$ cat config.mk
export PLATFORM = asap7
export DESIGN_NAME = mmio_uart_tx_flat
export DESIGN_NICKNAME = d
export VERILOG_FILES = /design/src/rtl/types_pkg.sv /design/src/rtl/mmio_uart_tx_if.sv /design/src/rtl/mmio_uart_tx_sync_fifo.sv /design/src/rtl/mmio_uart_tx.sv /design/src/flat_wrapper.sv
export SDC_FILE = /design/constraint.sdc
export NUM_CORES = 1
export LEC_CHECK = 0
export BUFFER_PORTS_ARGS = -buffer_cell BUFx2_ASAP7_75t_R
export CORE_ASPECT_RATIO = 1.75
export CORE_UTILIZATION = 62
export CORNER = TC
export CTS_CLUSTER_DIAMETER = 15
export DETAILED_ROUTE_END_ITERATION = 10
export GPL_TIMING_DRIVEN = 0
export PLACE_DENSITY = 0.93
export SKIP_LAST_GASP = 1
export SLEW_MARGIN = 20
export SYNTH_ARGS = -nofsm -noshare
export SYNTH_HDL_FRONTEND = slang
export SYNTH_SLANG_ARGS = --single-unit
$ cat constraint.sdc
# times in ps, capacitances in fF
create_clock -name clk -period 570 [get_ports clk]
set_clock_uncertainty 15 [all_clocks]
set_input_delay 85.5 -clock clk [delete_from_list [all_inputs] [get_ports clk]]
set_output_delay 85.5 -clock clk [all_outputs]
set_load 3 [all_outputs]
$ cat src/rtl/types_pkg.sv
// Shared types and register offsets for the memory-mapped UART transmitter.
package types_pkg;

  typedef logic [31:0] word_t;

  typedef enum logic [2:0] {
    IDLE   = 3'd0,
    START  = 3'd1,
    DATA   = 3'd2,
    PARITY = 3'd3,
    STOP   = 3'd4
  } uart_tx_state_t;

  localparam logic [1:0] UART_TXDATA_OFS = 2'd0;
  localparam logic [1:0] UART_STATUS_OFS = 2'd1;
  localparam int         UART_OVF_BIT    = 3;

  function automatic logic even_parity(input logic [7:0] d);
    return ^d;
  endfunction

endpackage

$ cat src/rtl/mmio_uart_tx_if.sv
// Core data-memory port as seen by a memory-mapped peripheral.
interface mmio_uart_tx_if;
  import types_pkg::*;

  word_t Addr;
  word_t WriteData;
  logic  MemWrite;
  logic  Sel;
  word_t RdData;

  modport master (output Addr, WriteData, MemWrite, input Sel, RdData);
  modport slave  (input Addr, WriteData, MemWrite, output Sel, RdData);

endinterface

$ cat src/rtl/mmio_uart_tx_sync_fifo.sv
// Synchronous FIFO with first-word fall-through read data (head of queue always visible).
module sync_fifo #(
  parameter int WIDTH = 8,
  parameter int DEPTH = 8
) (
  input  logic                     clk,
  input  logic                     srst,
  input  logic                     push,
  input  logic [WIDTH-1:0]         wdata,
  input  logic                     pop,
  output logic [WIDTH-1:0]         rdata,
  output logic                     full,
  output logic                     empty,
  output logic [$clog2(DEPTH):0]   count
);
  localparam int AW = $clog2(DEPTH);

  logic [WIDTH-1:0] mem [DEPTH];
  logic [AW-1:0]    wr_ptr_reg;
  logic [AW-1:0]    rd_ptr_reg;
  logic [AW:0]      count_reg;
  logic             do_push;
  logic             do_pop;

  assign full    = (count_reg == (AW+1)'(DEPTH));
  assign empty   = (count_reg == '0);
  assign count   = count_reg;
  assign rdata   = mem[rd_ptr_reg];
  assign do_push = push & ~full;
  assign do_pop  = pop & ~empty;

  // Storage carries no reset so it can map onto plain memory.
  always_ff @(posedge clk) begin
    if (do_push) begin
      mem[wr_ptr_reg] <= wdata;
    end
  end

  always_ff @(posedge clk) begin
    if (srst) begin
      wr_ptr_reg <= '0;
      rd_ptr_reg <= '0;
      count_reg  <= '0;
    end else begin
      if (do_push) wr_ptr_reg <= wr_ptr_reg + 1'b1;
      if (do_pop)  rd_ptr_reg <= rd_ptr_reg + 1'b1;
      case ({do_push, do_pop})
        2'b10:   count_reg <= count_reg + 1'b1;
        2'b01:   count_reg <= count_reg - 1'b1;
        default: count_reg <= count_reg;
      endcase
    end
  end

endmodule

$ cat src/rtl/mmio_uart_tx.sv
// Memory-mapped UART transmitter: TXDATA pushes into a FIFO, STATUS is read combinationally.
// Define UART_TX_PARITY_EN to insert an even-parity bit between data and stop (8E1).
module mmio_uart_tx
  import types_pkg::*;
#(
  parameter word_t BASE_ADDR    = 32'hFFFF_0000,
  parameter int    CLKS_PER_BIT = 434,
  parameter int    FIFO_DEPTH   = 8
) (
  input  logic          clk,
  input  logic          reset,
  mmio_uart_tx_if.slave bus,
  output logic          tx
);
  localparam int               CNT_W    = (CLKS_PER_BIT > 1) ? $clog2(CLKS_PER_BIT) : 1;
  localparam logic [CNT_W-1:0] CNT_LOAD = CNT_W'(CLKS_PER_BIT - 1);
  localparam int               CW       = $clog2(FIFO_DEPTH) + 1;

  localparam logic [2:0] S_IDLE   = IDLE;
  localparam logic [2:0] S_START  = START;
  localparam logic [2:0] S_DATA   = DATA;
  localparam logic [2:0] S_STOP   = STOP;
`ifdef UART_TX_PARITY_EN
  localparam logic [2:0] S_PARITY = PARITY;
`endif

  logic             sel;
  logic             push_req;
  logic             ovf_set;
  logic             ovf_clr;
  logic             ovf_reg;
  logic             ovf_next;
  logic             fifo_push;
  logic             fifo_pop;
  logic [7:0]       fifo_rdata;
  logic             fifo_full;
  logic             fifo_empty;
  logic [CW-1:0]    fifo_count;
  logic [2:0]       state_reg;
  logic [CNT_W-1:0] cnt_reg;
  logic [2:0]       bit_idx_reg;
  logic [7:0]       shift_reg;
  logic             tx_reg;
  logic             busy;
  logic             launch;
  word_t            status_word;
  logic             unused_bits;
`ifdef UART_TX_PARITY_EN
  logic             par_reg;
`endif

  // Address decode and bus-side register effects
  assign sel      = (bus.Addr[31:4] == BASE_ADDR[31:4]);
  assign push_req = sel & bus.MemWrite & (bus.Addr[3:2] == UART_TXDATA_OFS);
  assign ovf_clr  = sel & bus.MemWrite & (bus.Addr[3:2] == UART_STATUS_OFS)
                  & bus.WriteData[UART_OVF_BIT];
  // Fullness is the pre-edge value, so a simultaneous pop never rescues a push.
  assign ovf_set   = push_req & fifo_full;
  assign fifo_push = push_req & ~fifo_full;
  assign ovf_next  = ovf_set ? 1'b1 : (ovf_clr ? 1'b0 : ovf_reg);

  assign unused_bits = ^{bus.Addr[1:0], bus.WriteData[31:8]};

  sync_fifo #(
    .WIDTH (8),
    .DEPTH (FIFO_DEPTH)
  ) u_fifo (
    .clk   (clk),
    .srst  (reset),
    .push  (fifo_push),
    .wdata (bus.WriteData[7:0]),
    .pop   (fifo_pop),
    .rdata (fifo_rdata),
    .full  (fifo_full),
    .empty (fifo_empty),
    .count (fifo_count)
  );

  // A new frame starts from IDLE or straight out of a finishing STOP.
  assign launch   = ~fifo_empty & ((state_reg == S_IDLE) |
                                   ((state_reg == S_STOP) & (cnt_reg == '0)));
  assign fifo_pop = launch;
  assign busy     = (state_reg != S_IDLE);

  always_ff @(posedge clk) begin
    if (reset) begin
      state_reg   <= S_IDLE;
      cnt_reg     <= '0;
      bit_idx_reg <= '0;
      shift_reg   <= '0;
      tx_reg      <= 1'b1;
      ovf_reg     <= 1'b0;
`ifdef UART_TX_PARITY_EN
      par_reg     <= 1'b0;
`endif
    end else begin
      ovf_reg <= ovf_next;
      if (launch) begin
        state_reg   <= S_START;
        cnt_reg     <= CNT_LOAD;
        bit_idx_reg <= '0;
        shift_reg   <= fifo_rdata;
        tx_reg      <= 1'b0;
`ifdef UART_TX_PARITY_EN
        par_reg     <= even_parity(fifo_rdata);
`endif
      end else begin
        case (state_reg)
          S_IDLE: begin
            tx_reg <= 1'b1;
          end
          S_START: begin
            if (cnt_reg == '0) begin
              state_reg <= S_DATA;
              cnt_reg   <= CNT_LOAD;
              tx_reg    <= shift_reg[0];
            end else begin
              cnt_reg <= cnt_reg - 1'b1;
            end
          end
          S_DATA: begin
            if (cnt_reg == '0) begin
              cnt_reg <= CNT_LOAD;
              if (bit_idx_reg == 3'd7) begin
`ifdef UART_TX_PARITY_EN
                state_reg <= S_PARITY;
                tx_reg    <= par_reg;
`else
                state_reg <= S_STOP;
                tx_reg    <= 1'b1;
`endif
              end else begin
                // LSB-first: the next bit is always at position 1 before the shift.
                bit_idx_reg <= bit_idx_reg + 3'd1;
                tx_reg      <= shift_reg[1];
                shift_reg   <= {1'b0, shift_reg[7:1]};
              end
            end else begin
              cnt_reg <= cnt_reg - 1'b1;
            end
          end
`ifdef UART_TX_PARITY_EN
          S_PARITY: begin
            if (cnt_reg == '0) begin
              state_reg <= S_STOP;
              cnt_reg   <= CNT_LOAD;
              tx_reg    <= 1'b1;
            end else begin
              cnt_reg <= cnt_reg - 1'b1;
            end
          end
`endif
          S_STOP: begin
            if (cnt_reg == '0) begin
              state_reg <= S_IDLE;
            end else begin
              cnt_reg <= cnt_reg - 1'b1;
            end
          end
          default: begin
            state_reg <= S_IDLE;
            tx_reg    <= 1'b1;
          end
        endcase
      end
    end
  end

  assign tx          = tx_reg;
  assign status_word = {20'd0, 4'(fifo_count), 4'd0, ovf_reg, busy, fifo_empty, fifo_full};
  assign bus.Sel     = sel;
  assign bus.RdData  = (sel && (bus.Addr[3:2] == UART_STATUS_OFS)) ? status_word : '0;

endmodule
$ cat src/flat_wrapper.sv
// flat-port wrapper written by rule: the top's interface ports become plain ports
module mmio_uart_tx_flat import types_pkg::*;
#(
  parameter word_t BASE_ADDR    = 32'hFFFF_0000,
  parameter int    CLKS_PER_BIT = 434,
  parameter int    FIFO_DEPTH   = 8
)
  (clk, reset, tx, bus_Addr, bus_WriteData, bus_MemWrite, bus_Sel, bus_RdData);
  mmio_uart_tx_if bus_i ();
  input  logic clk;
  input  logic reset;
  output logic tx;
  input wire logic [$bits(bus_i.Addr)-1:0] bus_Addr;
  input wire logic [$bits(bus_i.WriteData)-1:0] bus_WriteData;
  input wire logic [$bits(bus_i.MemWrite)-1:0] bus_MemWrite;
  output wire logic [$bits(bus_i.Sel)-1:0] bus_Sel;
  output wire logic [$bits(bus_i.RdData)-1:0] bus_RdData;
  assign bus_i.Addr = bus_Addr;
  assign bus_i.WriteData = bus_WriteData;
  assign bus_i.MemWrite = bus_MemWrite;
  assign bus_Sel = bus_i.Sel;
  assign bus_RdData = bus_i.RdData;
  mmio_uart_tx #(.BASE_ADDR(BASE_ADDR), .CLKS_PER_BIT(CLKS_PER_BIT), .FIFO_DEPTH(FIFO_DEPTH)) u_core (.clk(clk), .reset(reset), .bus(bus_i), .tx(tx));
endmodule
* Word-level counts from Yosys, hierarchy flattened
Memories as Yosys holds them, arrays and structs flattened. A register that Yosys moved wholly into a read port is not among the register bits.
Index checks and enable logic that the tools add are counted.
** Operators by class
- Add/subtract/negate cells :: 6
- $mul :: 0
- Divide/modulo/power cells :: 0
- Order comparisons :: 0
- Equality and inequality tests :: 22
- Shift-type cells :: 0
- Muxes and demuxes :: 27
- Bitwise logic cells :: 15
- Reductions and logical operators :: 21
** Operators with widths (count)
- two-way mux 8 bit :: 4
- equality test 28 bit, second input constant :: 1
- two-way mux 9 bit :: 3
- two-way mux 3 bit :: 6
- one-hot mux 9 bit (2 select lines) :: 1
- two-way mux 12 bit :: 1
- one-hot mux 3 bit (4 select lines) :: 1
- AND 1 bit :: 10
- != test 2 bit, second input constant :: 5
- AND reduction 5 bit :: 2
- nonzero test 2 bit :: 5
- adder 3 x 1 -> 3 bit, second input constant :: 3
- zero test 9 bit :: 1
- two-way mux 1 bit :: 9
- != test 3 x 2 -> 1 bit, second input constant :: 3
- AND reduction 3 bit :: 3
- subtractor 9 x 1 -> 9 bit, second input constant :: 1
- one-hot mux 4 bit (2 select lines) :: 1
- equality test 3 bit, second input constant :: 2
- != test 2 x 1 -> 1 bit, second input constant :: 3
- != test 3 bit, second input constant :: 2
- nonzero test 3 bit :: 2
- adder 4 x 1 -> 4 bit, second input constant :: 1
- equality test 2 x 1 -> 1 bit, second input constant :: 2
- 14 further kinds :: 19
** Storage, ports and cells
- Bits in registers :: 35
- Bits in latches :: 0
- Memory bits (writable) :: 64
- Bits in read-only memories :: 0
- Input port bits :: 67
- Output and inout port bits :: 34
- Logic and storage cells :: 103
- Memories :: 1
** Memory list
- u_core.u_fifo.mem :: depth 8, bits a word 8, rd ports 1, clocked after Yosys merged registers in 1, wr ports 1, RTL line mmio_uart_tx_sync_fifo.sv:18 : logic [WIDTH-1:0] mem [DEPTH];

* Longest topological paths before layout
Gate-level depths: netlist of run 1.
- Depth in word-level cells :: 7
- Gate-level depth with buffers :: 11

* Modules after synthesis
From an unflattened synthesis of run 1, not the netlist that was laid out.
** Unflattened totals
- Cell total of the unflattened synthesis :: 635
- Area, all modules :: 81.211 um2
** Modules (own cells, without submodules)
- sync_fifo :: instances 1, cells an instance 426, area an instance 55.973 um2, seq. area each 22.453 um2
- mmio_uart_tx :: instances 1, cells an instance 209, area an instance 25.238 um2, seq. area each 7.290 um2

* Worst setup path after synthesis of run 1
No wires, ideal clock.
- Kind :: in2reg
- Start :: input bus_Addr[12]
- End :: register u_core.u_fifo.count_reg[2] (netlist: u_core.u_fifo.count[2])
- Library setup time :: 20.5 ps
- Arrival :: 388.5 ps
- Slack :: 146.0 ps
- Stages :: 11
- Buffers on the path :: 2
- Path through :: OR4x1 > OR2x2 > OR5x1 > BUFx6f > OA21x2 > BUFx2 > FAx1 > INVx1 > AND5x1 > OR4x1 > NAND2x1
** On the way
- Cells in the longest elaborated chain, start to end :: 7
- Elaborated cells on any way between the ends :: 9
** RTL lines
- from (decl) :: RTL line flat_wrapper.sv:13 : input wire logic [$bits(bus_i.Addr)-1:0] bus_Addr;
- equality test 28 bit (*) :: RTL line mmio_uart_tx.sv:53 : assign sel = (bus.Addr[31:4] == BASE_ADDR[31:4]);
- AND 1 bit (*) (2 in a row) :: RTL line mmio_uart_tx.sv:54 : assign push_req = sel & bus.MemWrite & (bus.Addr[3:2] == UART_TXDATA_OFS);
- AND 1 bit (*) :: RTL line mmio_uart_tx.sv:59 : assign fifo_push = push_req & ~fifo_full;
- AND 1 bit (*) :: RTL line mmio_uart_tx_sync_fifo.sv:29 : assign do_push = push & ~full;
- equality test 2 x 1 -> 1 bit or equality test 2 bit (tied branches) :: RTL line mmio_uart_tx_sync_fifo.sv:47 : case ({do_push, do_pop})
- one-hot mux 4 bit (2 select lines) or nonzero test 2 bit (tied branches)
- to (signal assigned) :: RTL line mmio_uart_tx_sync_fifo.sv:48 : 2'b10: count_reg <= count_reg + 1'b1;
- to (signal assigned) :: RTL line mmio_uart_tx_sync_fifo.sv:49 : 2'b01: count_reg <= count_reg - 1'b1;
- to (signal assigned) :: RTL line mmio_uart_tx_sync_fifo.sv:50 : default: count_reg <= count_reg;
- to (decl) :: RTL line mmio_uart_tx_sync_fifo.sv:21 : logic [AW:0] count_reg;
Every way passes the cells marked *; elsewhere a longest branch is shown, timed or not.
A chain may end at the register's enable or synchronous reset.

* Worst setup path in the final report of run 1
- Start :: input bus_Addr[24]
- End :: output bus_RdData[9]
** On the way
- Cells in the longest elaborated chain, start to end :: 3
** RTL lines
- equality test 28 bit :: RTL line mmio_uart_tx.sv:53
- logical AND 1 bit :: RTL line mmio_uart_tx.sv:172 : assign bus.RdData = (sel && (bus.Addr[3:2] == UART_STATUS_OFS)) ? status_word : '0;
- two-way mux 12 bit :: RTL line mmio_uart_tx.sv:172
- to (decl) :: RTL line flat_wrapper.sv:17 : output wire logic [$bits(bus_i.RdData)-1:0] bus_RdData;
Every way passes these cells.

==> results of run 1 <==
-- cells in the mapped netlist (all sizes together) --
cell,n
AO221,1
XNOR2,7
AOI221,1
OAI21,10
AOI21,13
TIELO,1
BUF,61
AND5,7
OA211,37
NAND2,111
OA21,95
DFFHQN,102
AOI211,1
NOR3,3
AND2,24
OR3,5
AO21,10
OR5,7
OR2,11
INV,53
XOR2,3
AND4,11
AND3,15
NAND3,2
OR4,8
FA,1
NOR2,11
-- layer usage --
layer	part of all wire, %	global-route usage (%)	wire length, microns	vias to the layer above
M2	32	18.2	474	2867
M5	4.8	3.77	71	0
M3	58	25.3	859	267
M1	-	-	-	2173
M7	0	0	0	-
M6	0	0	0	0
M4	5.2	2.25	77	80
-- worst max-delay path, cell delays in order --
cell and delay, ps:
BUFx2 16, AND4x1 30, AND5x1 42, AND5x1 61, AND3x1 48, AND2x2 29
BUFx2 23
-- logic make-up (layout without fill, tap and decap cells) --
group,after synthesis,after routing
AOI/OAI and AO/OA,168,168
xor gates and xnor gates,10,10
adders and majority gates,1,1
buffers and inverters,114,177
DFF,102,102
other,1,24
and+or+nand+nor,215,215
-- per-stage QoR --
step | total power, mW | worst slack (ps) | cell area [sq um] | hold slack [ps] | utilization, %
3_5_place_dp | 0.549 | 116 | 85.0 | 39.0 | 69.6
2_1_floorplan | 0.513 | 146 | 78.3 | 35.9 | -
3_3_place_gp | 0.544 | 119 | 85.0 | 37.1 | 69.6
4_1_cts | 0.688 | 134 | 87.5 | 31.5 | 71.7
6_report | 0.689 | 134 | 87.5 | 30.8 | 71.7
5_1_grt | 0.707 | 129 | 87.5 | 29.3 | 71.7
-- final cells by class --
| type | instances | area, sq um |
|---|---|---|
| Buffer | 61 | 5.47 |
| Clock buffer | 11 | 1.79 |
| Clock inverter | 4 | 0.714 |
| Fill cell | 644 | 34.5 |
| Inverter | 53 | 2.32 |
| Multi-Input combinational cell | 394 | 39.8 |
| Sequential cell | 102 | 29.7 |
| Tap cell | 108 | 3.15 |
| Tie cell | 24 | 1.05 |
| Timing Repair Buffer | 48 | 3.50 |
-- power by group --
group	switching [mW]	total (mW)	internal (mW)
sequential	0.0186	0.270	0.252
combinational	0.144	0.272	0.128
clock	0.0780	0.147	0.0692
-- how the worst min path moves through the flow --
stage	from	end	slack (ps)	depth (start not counted)
floorplan	u_core.bit_idx_reg[2]	u_core.bit_idx_reg[2]	36	1
global placement	u_core.bit_idx_reg[2]	u_core.bit_idx_reg[2]	37	1
global route	bus_WriteData[6]	u_core.u_fifo.mem[7][6]	29	2
detailed placement	u_core.bit_idx_reg[2]	u_core.bit_idx_reg[2]	39	1
CTS	reset	u_core.tx	31	2
finish	bus_WriteData[7]	u_core.u_fifo.mem[0][7]	31	2
==> results.cfg, run 1 <==
[outcome]
status = completed

[setup_path]
cp-startpoint = bus_Addr[24]
cp_max_fo = 7
crit_arrival_ps = 336
start_kind = primary input
endpoint = bus_RdData[9]
r2r_end = u_core.u_fifo.count[2]
cp_data_required_time_ps = 470
reg2reg_slack_ps = 168
endpoint_kind = output port
reg2reg_from = u_core.u_fifo.count[1]
reg2reg_depth = 10
crit_type = primary input to output port

[grt]
grt_overflow = 0
grt_start_max_net_pins = 19
grt_first_pass_wirelength_microns = 2340
grt_util_all_layers_pct = 10.3
first_global_vias = 5240

[placed_design]
hpwl_microns = 1140
globalplace.congestion = 0.580
port_buffers = 48
placed_cells = 790

[sta]
max_freq_mhz = 2290
drv_slew = 0
post-route-period-util_pct = 76.5
finalCriticalPeriod_ps = 436
worst_pin_slew_ps = 83.2
setup_viol = 0
slew_headroom_pct = 74.0
setup_tns_ps = 0
hold_viol_final = 0
grt_setup_unrepaired = false

[die]
start_util_pct = 63.4
die_h_microns = 16.8
rows = 54
core_area_sq_um = 122
ios = 101
die_area_sq_um = 175
die_w_microns = 10.4

[clock_network]
cts-root-buf = BUFx4
cts_sinks = 102
cts_setup_buffers = 0
cts_buffer_depth = 2
cts_buffers = 9
cts_htree_levels = 3
ctsResizeCount = 0
cts-hold-fix-buffers = 0
clk_pin_slew_ps = 33
clock_latency_ps = 69
cts_tree = done

[logic_synthesis]
ys_seq_elements = 102
synth-xor-area-share_pct = 2.07
syn_avg_cell_area_sq_um = 0.127
synth_cells = 611
synth-compound-area-share_pct = 23.4
synth_top_area_cell = DFFHQNx1
synth_comb_area_leader = simple AND/OR/NAND/NOR gates
yosys.area_share.simple_pct = 25.7
synthAdderAreaFrac_pct = 0.264
synth_top_cell_area_share_pct = 38.5
yosysSeqAreaShare_pct = 38.5
synth.area.top_cells = DFFHQNx1 38%, NAND2x1 13%, OA21x2 13%
synth_warnings = 1
synth_cell_type_count = 31
syn_area_sq_um = 77.3

[job]
maxCapViolCount = 0

[layout]
layout.nets = 761
instances_no_fill = 805
largest_reg_flops = 64
final_cell_mix = 111 x NAND2x1, 102 x DFFHQNx1, 95 x BUFx2, 95 x OA21x2, 53 x INVx1
layout-drive-gt1-share_pct = 43.2
diodes = 0
final_common_cell = NAND2x1
syn_to_final_growth_pct = 13.1

[power_and_ir_drop]
peakVddDrop_v = 0.00316
power.density_mw_per_mm2 = 7880
p_leak_nw = 88.3

[routing]
antenna_left = 0
drt_pass1_iterations = 3
via_count = 5387
viasPerCell = 6.69
drc_errors = 0
wl_per_cell_microns = 1.84
drt-total-wl_microns = 1480
drt-initial-drc-count = 81

[hold_path]
hold_class = primary input to register
Note: power is estimated with default switching activity, not from simulation.
==> run 2: changes to the inputs <==
--- a/config.mk
+++ b/config.mk
@@ -5,14 +5,15 @@
 export SDC_FILE = /design/constraint.sdc
 export NUM_CORES = 1
 export LEC_CHECK = 0
+export ABC_AREA = 1
 export BUFFER_PORTS_ARGS = -buffer_cell BUFx2_ASAP7_75t_R
 export CORE_ASPECT_RATIO = 1.75
-export CORE_UTILIZATION = 62
+export CORE_UTILIZATION = 58
 export CORNER = TC
 export CTS_CLUSTER_DIAMETER = 15
 export DETAILED_ROUTE_END_ITERATION = 10
 export GPL_TIMING_DRIVEN = 0
-export PLACE_DENSITY = 0.93
+export PLACE_DENSITY = 0.88
 export SKIP_LAST_GASP = 1
 export SLEW_MARGIN = 20
 export SYNTH_ARGS = -nofsm -noshare
==> constraint.sdc (replaced) <==
# times in ps, capacitances in fF
create_clock -name clk -period 430 [get_ports clk]
set_clock_uncertainty 15 [all_clocks]
set_input_delay 64.5 -clock clk [delete_from_list [all_inputs] [get_ports clk]]
set_output_delay 64.5 -clock clk [all_outputs]
set_load 3 [all_outputs]
==> results.cfg, run 2 <==
[layout]
multi_input_area_sq_um = 45.4
instances_no_fill = 868
fillCellCount = 704
diodes = 0
final_cell_mix = 156 x AO21x1, 102 x DFFHQNx1, 97 x BUFx2
design_area_sq_um = 92.3
largest_reg_flops = 64
register_area_sq_um = 29.7
syn_to_final_growth_pct = 12.6
fin_util_pct = 67.3
final_common_cell = AO21x1
layout-drive-gt1-share_pct = 24.9
layout.nets = 817

[grt]
grt.m4_usage_pct = 1.97
grt.busiest_layer = M3
grt_first_pass_wirelength_microns = 2600
m2_usage_pct = 18.4
grt_start_max_net_pins = 17
grt_overflow = 0
first_global_vias = 5701
gr-usage-m3_pct = 24.9
grt_util_all_layers_pct = 10.1

[placed_design]
globalplace.congestion = 0.550
placed_cell_area_sq_um = 89.9
placed_cells = 851
port_buffers = 49
hpwl_microns = 1300

[sta]
setup_viol = 0
hold_viol_final = 0
max_freq_mhz = 2570
finalCriticalPeriod_ps = 389
setup_tns_ps = 0
post-route-period-util_pct = 90.4
worst_pin_slew_ps = 118
slew_headroom_pct = 63.1
grt_setup_unrepaired = false
drv_slew = 0

[setup_path]
cp_data_required_time_ps = 469
start_kind = register
crit_type = register to register
cp_max_fo = 10
reg2reg_depth = 13
r2r_end = u_core.u_fifo.count[2]
endpoint_kind = register
crit_arrival_ps = 428
reg2reg_from = u_core.cnt_reg[0]
reg2reg_slack_ps = 41

[routing]
antenna_left = 0
wl_per_cell_microns = 1.87
drt-total-wl_microns = 1620
drt_pass1_iterations = 4
drt-initial-drc-count = 111
drc_errors = 0
via_count = 5810
viasPerCell = 6.69

[die]
core_area_sq_um = 137
die_area_sq_um = 195
start_util_pct = 59.8
rows = 57
ios = 101
die_w_microns = 11.0
die_h_microns = 17.7

[logic_synthesis]
synth_top_area_cell = DFFHQNx1
synth_comb_area_leader = compound AO/OA/AOI/OAI gates
synth-compound-area-share_pct = 32.3
synth_top_cell_area_share_pct = 36.3
synth-xor-area-share_pct = 0.587
synthAdderAreaFrac_pct = 0.249
ys_seq_elements = 102
synth_most_common_cell = AO21x1
synthFlopType = DFFHQNx1
synth_warnings = 1
synth.area.top_cells = DFFHQNx1 36%, AO21x1 17%, OAI21x1 11%
syn_avg_cell_area_sq_um = 0.123
syn_area_sq_um = 82.0
async_flop_share_pct = 0
yosys.area_share.simple_pct = 22.3
synth_cell_type_count = 28
yosysSeqAreaShare_pct = 36.3
synth_cells = 665
synthTopCellsByCount = 156 x AO21x1, 102 x DFFHQNx1, 75 x OAI21x1

[hold_path]
hold_start = reset
min_path_cells = 3
hold_path_end = u_core.shift_reg[2]
hold_class = primary input to register

[clock_network]
ctsResizeCount = 0
cts_tree = done
cts-root-buf = BUFx4
cts_htree_levels = 3
cts_buffer_depth = 2
cts_sinks = 102
clock_latency_ps = 67
cts_buffers = 9
clk_pin_slew_ps = 31

[power_and_ir_drop]
peakVddDrop_v = 0.00421
power.density_mw_per_mm2 = 11400
p_leak_nw = 82.9

[outcome]
status = completed

[job]
maxCapViolCount = 0
run 2: cells by family after synthesis:
| kind of cell | after synthesis |
|---|---|
| AND/OR/NAND/NOR | 178 |
| other | 1 |
| XOR/XNOR | 3 |
| adder cells (fa/ha/maj) | 1 |
| buffers and inverters | 112 |
| AO/OA/AOI/OAI | 268 |
| flip-flops | 102 |
run 2: worst max-delay path: stages, from the launching register on:
cell and delay [ps]:
DFFHQNx1 74, NAND2x2 30, NOR2x2 26, NAND3x2 38, AOI21x1 23, BUFx6f 30, OAI21x1 13, INVx1 14
FAx1 30, INVx1 19, OAI21x1 11, NAND2x1 14, AND2x2 24, NOR2x2 10
run 2: how the worst max path moves through the flow:
stage                 startpoint                     end  slack, ps  cells after the start
5_1_grt        u_core.cnt_reg[0]  u_core.u_fifo.count[2]         28                     13
3_5_place_dp   u_core.cnt_reg[0]  u_core.u_fifo.count[2]         44                     13
4_1_cts        u_core.cnt_reg[0]  u_core.u_fifo.count[2]         42                     13
6_report       u_core.cnt_reg[0]  u_core.u_fifo.count[2]         41                     13
3_3_place_gp   u_core.cnt_reg[0]  u_core.u_fifo.count[2]         49                     13
2_1_floorplan  u_core.cnt_reg[0]  u_core.u_fifo.count[2]         67                     13
run 2: cell type report:
cell class,count,area share (%)
timing repair buffer,50,3.95
sequential,102,32.2
buffer,50,4.28
clock inverter,2,0.205
tie,24,1.14
multi-input combinational,450,49.2
inverter,62,3.02
clock buffer,14,2.32
tap,114,3.60
run 2: layer usage:
layer  wire [microns]  vias up
M2                500     3152
M1                  -     2335
M5                 71        0
M6                  0        0
M3                956      260
M7                  0        -
M4                 95       63
run 2: where the power goes:
group	switching (mW)	total (mW)	internal [mW]	leakage (nW)
clock	0.0950	0.196	0.101	3.18
combinational	0.271	0.487	0.216	57.7
sequential	0.0278	0.366	0.338	22.1
total	0.394	1.05	0.655	82.9
run 2: stage by stage:
stage,worst slack [ps],hold slack (ps),total power [mW]
CTS,41.8,2.48,1.05
finish,41.1,17.7,1.05
detailed placement,44.2,48.3,0.862
global route,27.7,16.0,1.08
floorplan,67.1,46.1,0.805
global placement,49.5,47.4,0.853
run 2: what timing repair did:
| item | in CTS | in global routing |
|---|---|---|
| setup buffers | 0 | 0 |
| hold buffers | 0 | 1 |
| hold endpoints to repair | 0 | 1 |
==> run 3: changes to the inputs <==
--- a/config.mk
+++ b/config.mk
@@ -8,12 +8,12 @@
 export ABC_AREA = 1
 export BUFFER_PORTS_ARGS = -buffer_cell BUFx2_ASAP7_75t_R
 export CORE_ASPECT_RATIO = 1.75
-export CORE_UTILIZATION = 58
+export CORE_UTILIZATION = 62
 export CORNER = TC
 export CTS_CLUSTER_DIAMETER = 15
 export DETAILED_ROUTE_END_ITERATION = 10
 export GPL_TIMING_DRIVEN = 0
-export PLACE_DENSITY = 0.88
+export PLACE_DENSITY = 0.92
 export SKIP_LAST_GASP = 1
 export SLEW_MARGIN = 20
 export SYNTH_ARGS = -nofsm -noshare
==> constraint.sdc (replaced) <==
# times in ps, capacitances in fF
create_clock -name clk -period 450 [get_ports clk]
set_clock_uncertainty 15 [all_clocks]
set_input_delay 67.5 -clock clk [delete_from_list [all_inputs] [get_ports clk]]
set_output_delay 67.5 -clock clk [all_outputs]
set_load 3 [all_outputs]
==> results.cfg, run 3 (synthesis results as in run 2) <==
[die]
core_area_sq_um = 131
die_w_microns = 10.7
start_util_pct = 62.7
ios = 101
die_area_sq_um = 184
die_h_microns = 17.2
rows = 56

[power_and_ir_drop]
finalPower_mw = 1.02
power.internal_uw = 638
combPwrFrac_pct = 45.8
p_switching_uw = 381
power_frac_seq_pct = 34.4
power.density_mw_per_mm2 = 11000
pwr-share-clk_pct = 19.8
p_sw_share_pct = 37.4
peakVddDrop_v = 0.00425
p_leak_nw = 83.3

[layout]
final_common_cell = AO21x1
final_cell_mix = 156 x AO21x1, 102 x DFFHQNx1, 95 x BUFx2
syn_to_final_growth_pct = 13.0
layout.nets = 816
instances_no_fill = 865
largest_reg_flops = 64
diodes = 0
layout-drive-gt1-share_pct = 24.8

[placed_design]
globalplace.congestion = 0.542
hpwl_microns = 1280
placed_cells = 849
dp_worst_setup_slack_ps = 65.1
port_buffers = 49

[sta]
setup_slack_ps = 61.4
drv_slew = 0
grt_setup_unrepaired = false
timing.hold.ws_ps = 3.83
setup_tns_ps = 0
setup_viol = 0
hold_viol_final = 0
post-route-period-util_pct = 86.4
worst_pin_slew_ps = 114
max_freq_mhz = 2570
finalCriticalPeriod_ps = 389
slew_headroom_pct = 64.2

[setup_path]
reg2reg_from = u_core.cnt_reg[0]
reg2reg_slack_ps = 61
cp_slowest_cell = DFFHQNx1
crit_chain = NAND2x2 -> NOR2x2 -> NAND3x2 -> AOI21x1 -> BUFx6f -> OAI21x1 -> INVx1 -> FAx1 -> INVx1 -> OAI21x1 -> NAND2x1 -> AND2x2 -> NOR2x2
max_stage_delay_ps = 73
cp_max_fo = 10
crit_type = register to register
endpoint_kind = register
path_buf_inv = 3
reg2reg_depth = 13
r2r_end = u_core.u_fifo.count[2]
cp_data_required_time_ps = 490
cp_top_family = simple AND/OR/NAND/NOR gates
start_kind = register
crit_arrival_ps = 428

[clock_network]
cts_setup_buffers = 0
ctsResizeCount = 0
cts_buffers = 9
clk_pin_slew_ps = 30
clock_latency_ps = 67
cts-root-buf = BUFx4
cts_htree_levels = 3
cts_buffer_depth = 2
cts_tree = done
cts-hold-fix-buffers = 0
cts_sinks = 102

[routing]
drc_errors = 0
drt-initial-drc-count = 95
viasPerCell = 6.69
via_count = 5790
drt-total-wl_microns = 1590
drt_pass1_iterations = 4
antenna_left = 0
wl_per_cell_microns = 1.84

[hold_path]
hold_class = primary input to register
min_path_cells = 2
hold_start = reset
hold_path_end = u_core.shift_reg[2]

[grt]
grt_overflow = 0
grt_util_all_layers_pct = 10.7
grt_first_pass_wirelength_microns = 2550
first_global_vias = 5733
grt_start_max_net_pins = 18

[outcome]
status = completed

[job]
maxCapViolCount = 0
-- run 3: changes by cell type in the layout (fill, tap and decap cells not counted), sizes merged --
cell | previous run | this run
CKINVDC | 0 | 1
BUF | 114 | 112
-- run 3: power by group through the flow --
stage	combinational [mW]	sequential [mW]	clock [mW]
6_report	0.466	0.350	0.202
5_1_grt	0.485	0.352	0.210
4_1_cts	0.464	0.350	0.202
3_5_place_dp	0.462	0.362	0
3_3_place_gp	0.454	0.361	0
2_1_floorplan	0.411	0.358	0
-- run 3: final cells by class --
cell class,count,area [sq um]
repair buffers,49,3.57
tie cells,24,1.05
multi-input cells,450,45.4
fillers,629,38.0
well taps,112,3.27
inverters,62,2.78
clock buffers,13,2.30
plain buffers,50,3.95
clock inverters,3,0.496
flip-flops and latches,102,29.7
-- run 3: through the flow --
step	cell area (sq um)	utilization, %
final	92.6	70.9
after global placement	89.8	68.8
after floorplan	83.0	-
after global routing	92.6	70.9
after detailed placement	89.8	68.8
after CTS	92.6	70.9
-- run 3: metal layers --
metal	GRT usage (%)	wire length, microns
M2	18.5	464
M3	26.4	932
M4	2.39	119
M5	3.70	73
M6	0	0
M7	0	0
-- run 3: how the worst max path moves through the flow --
stage / cells past startpoint / slack [ps] / startpoint / to
after floorplan: 13 / 87 / u_core.cnt_reg[0] / u_core.u_fifo.count[2]
final: 13 / 61 / u_core.cnt_reg[0] / u_core.u_fifo.count[2]
after global routing: 13 / 46 / u_core.cnt_reg[0] / u_core.u_fifo.count[2]
after CTS: 13 / 61 / u_core.cnt_reg[0] / u_core.u_fifo.count[2]
after global placement: 13 / 70 / u_core.cnt_reg[0] / u_core.u_fifo.count[2]
after detailed placement: 13 / 65 / u_core.cnt_reg[0] / u_core.u_fifo.count[2]
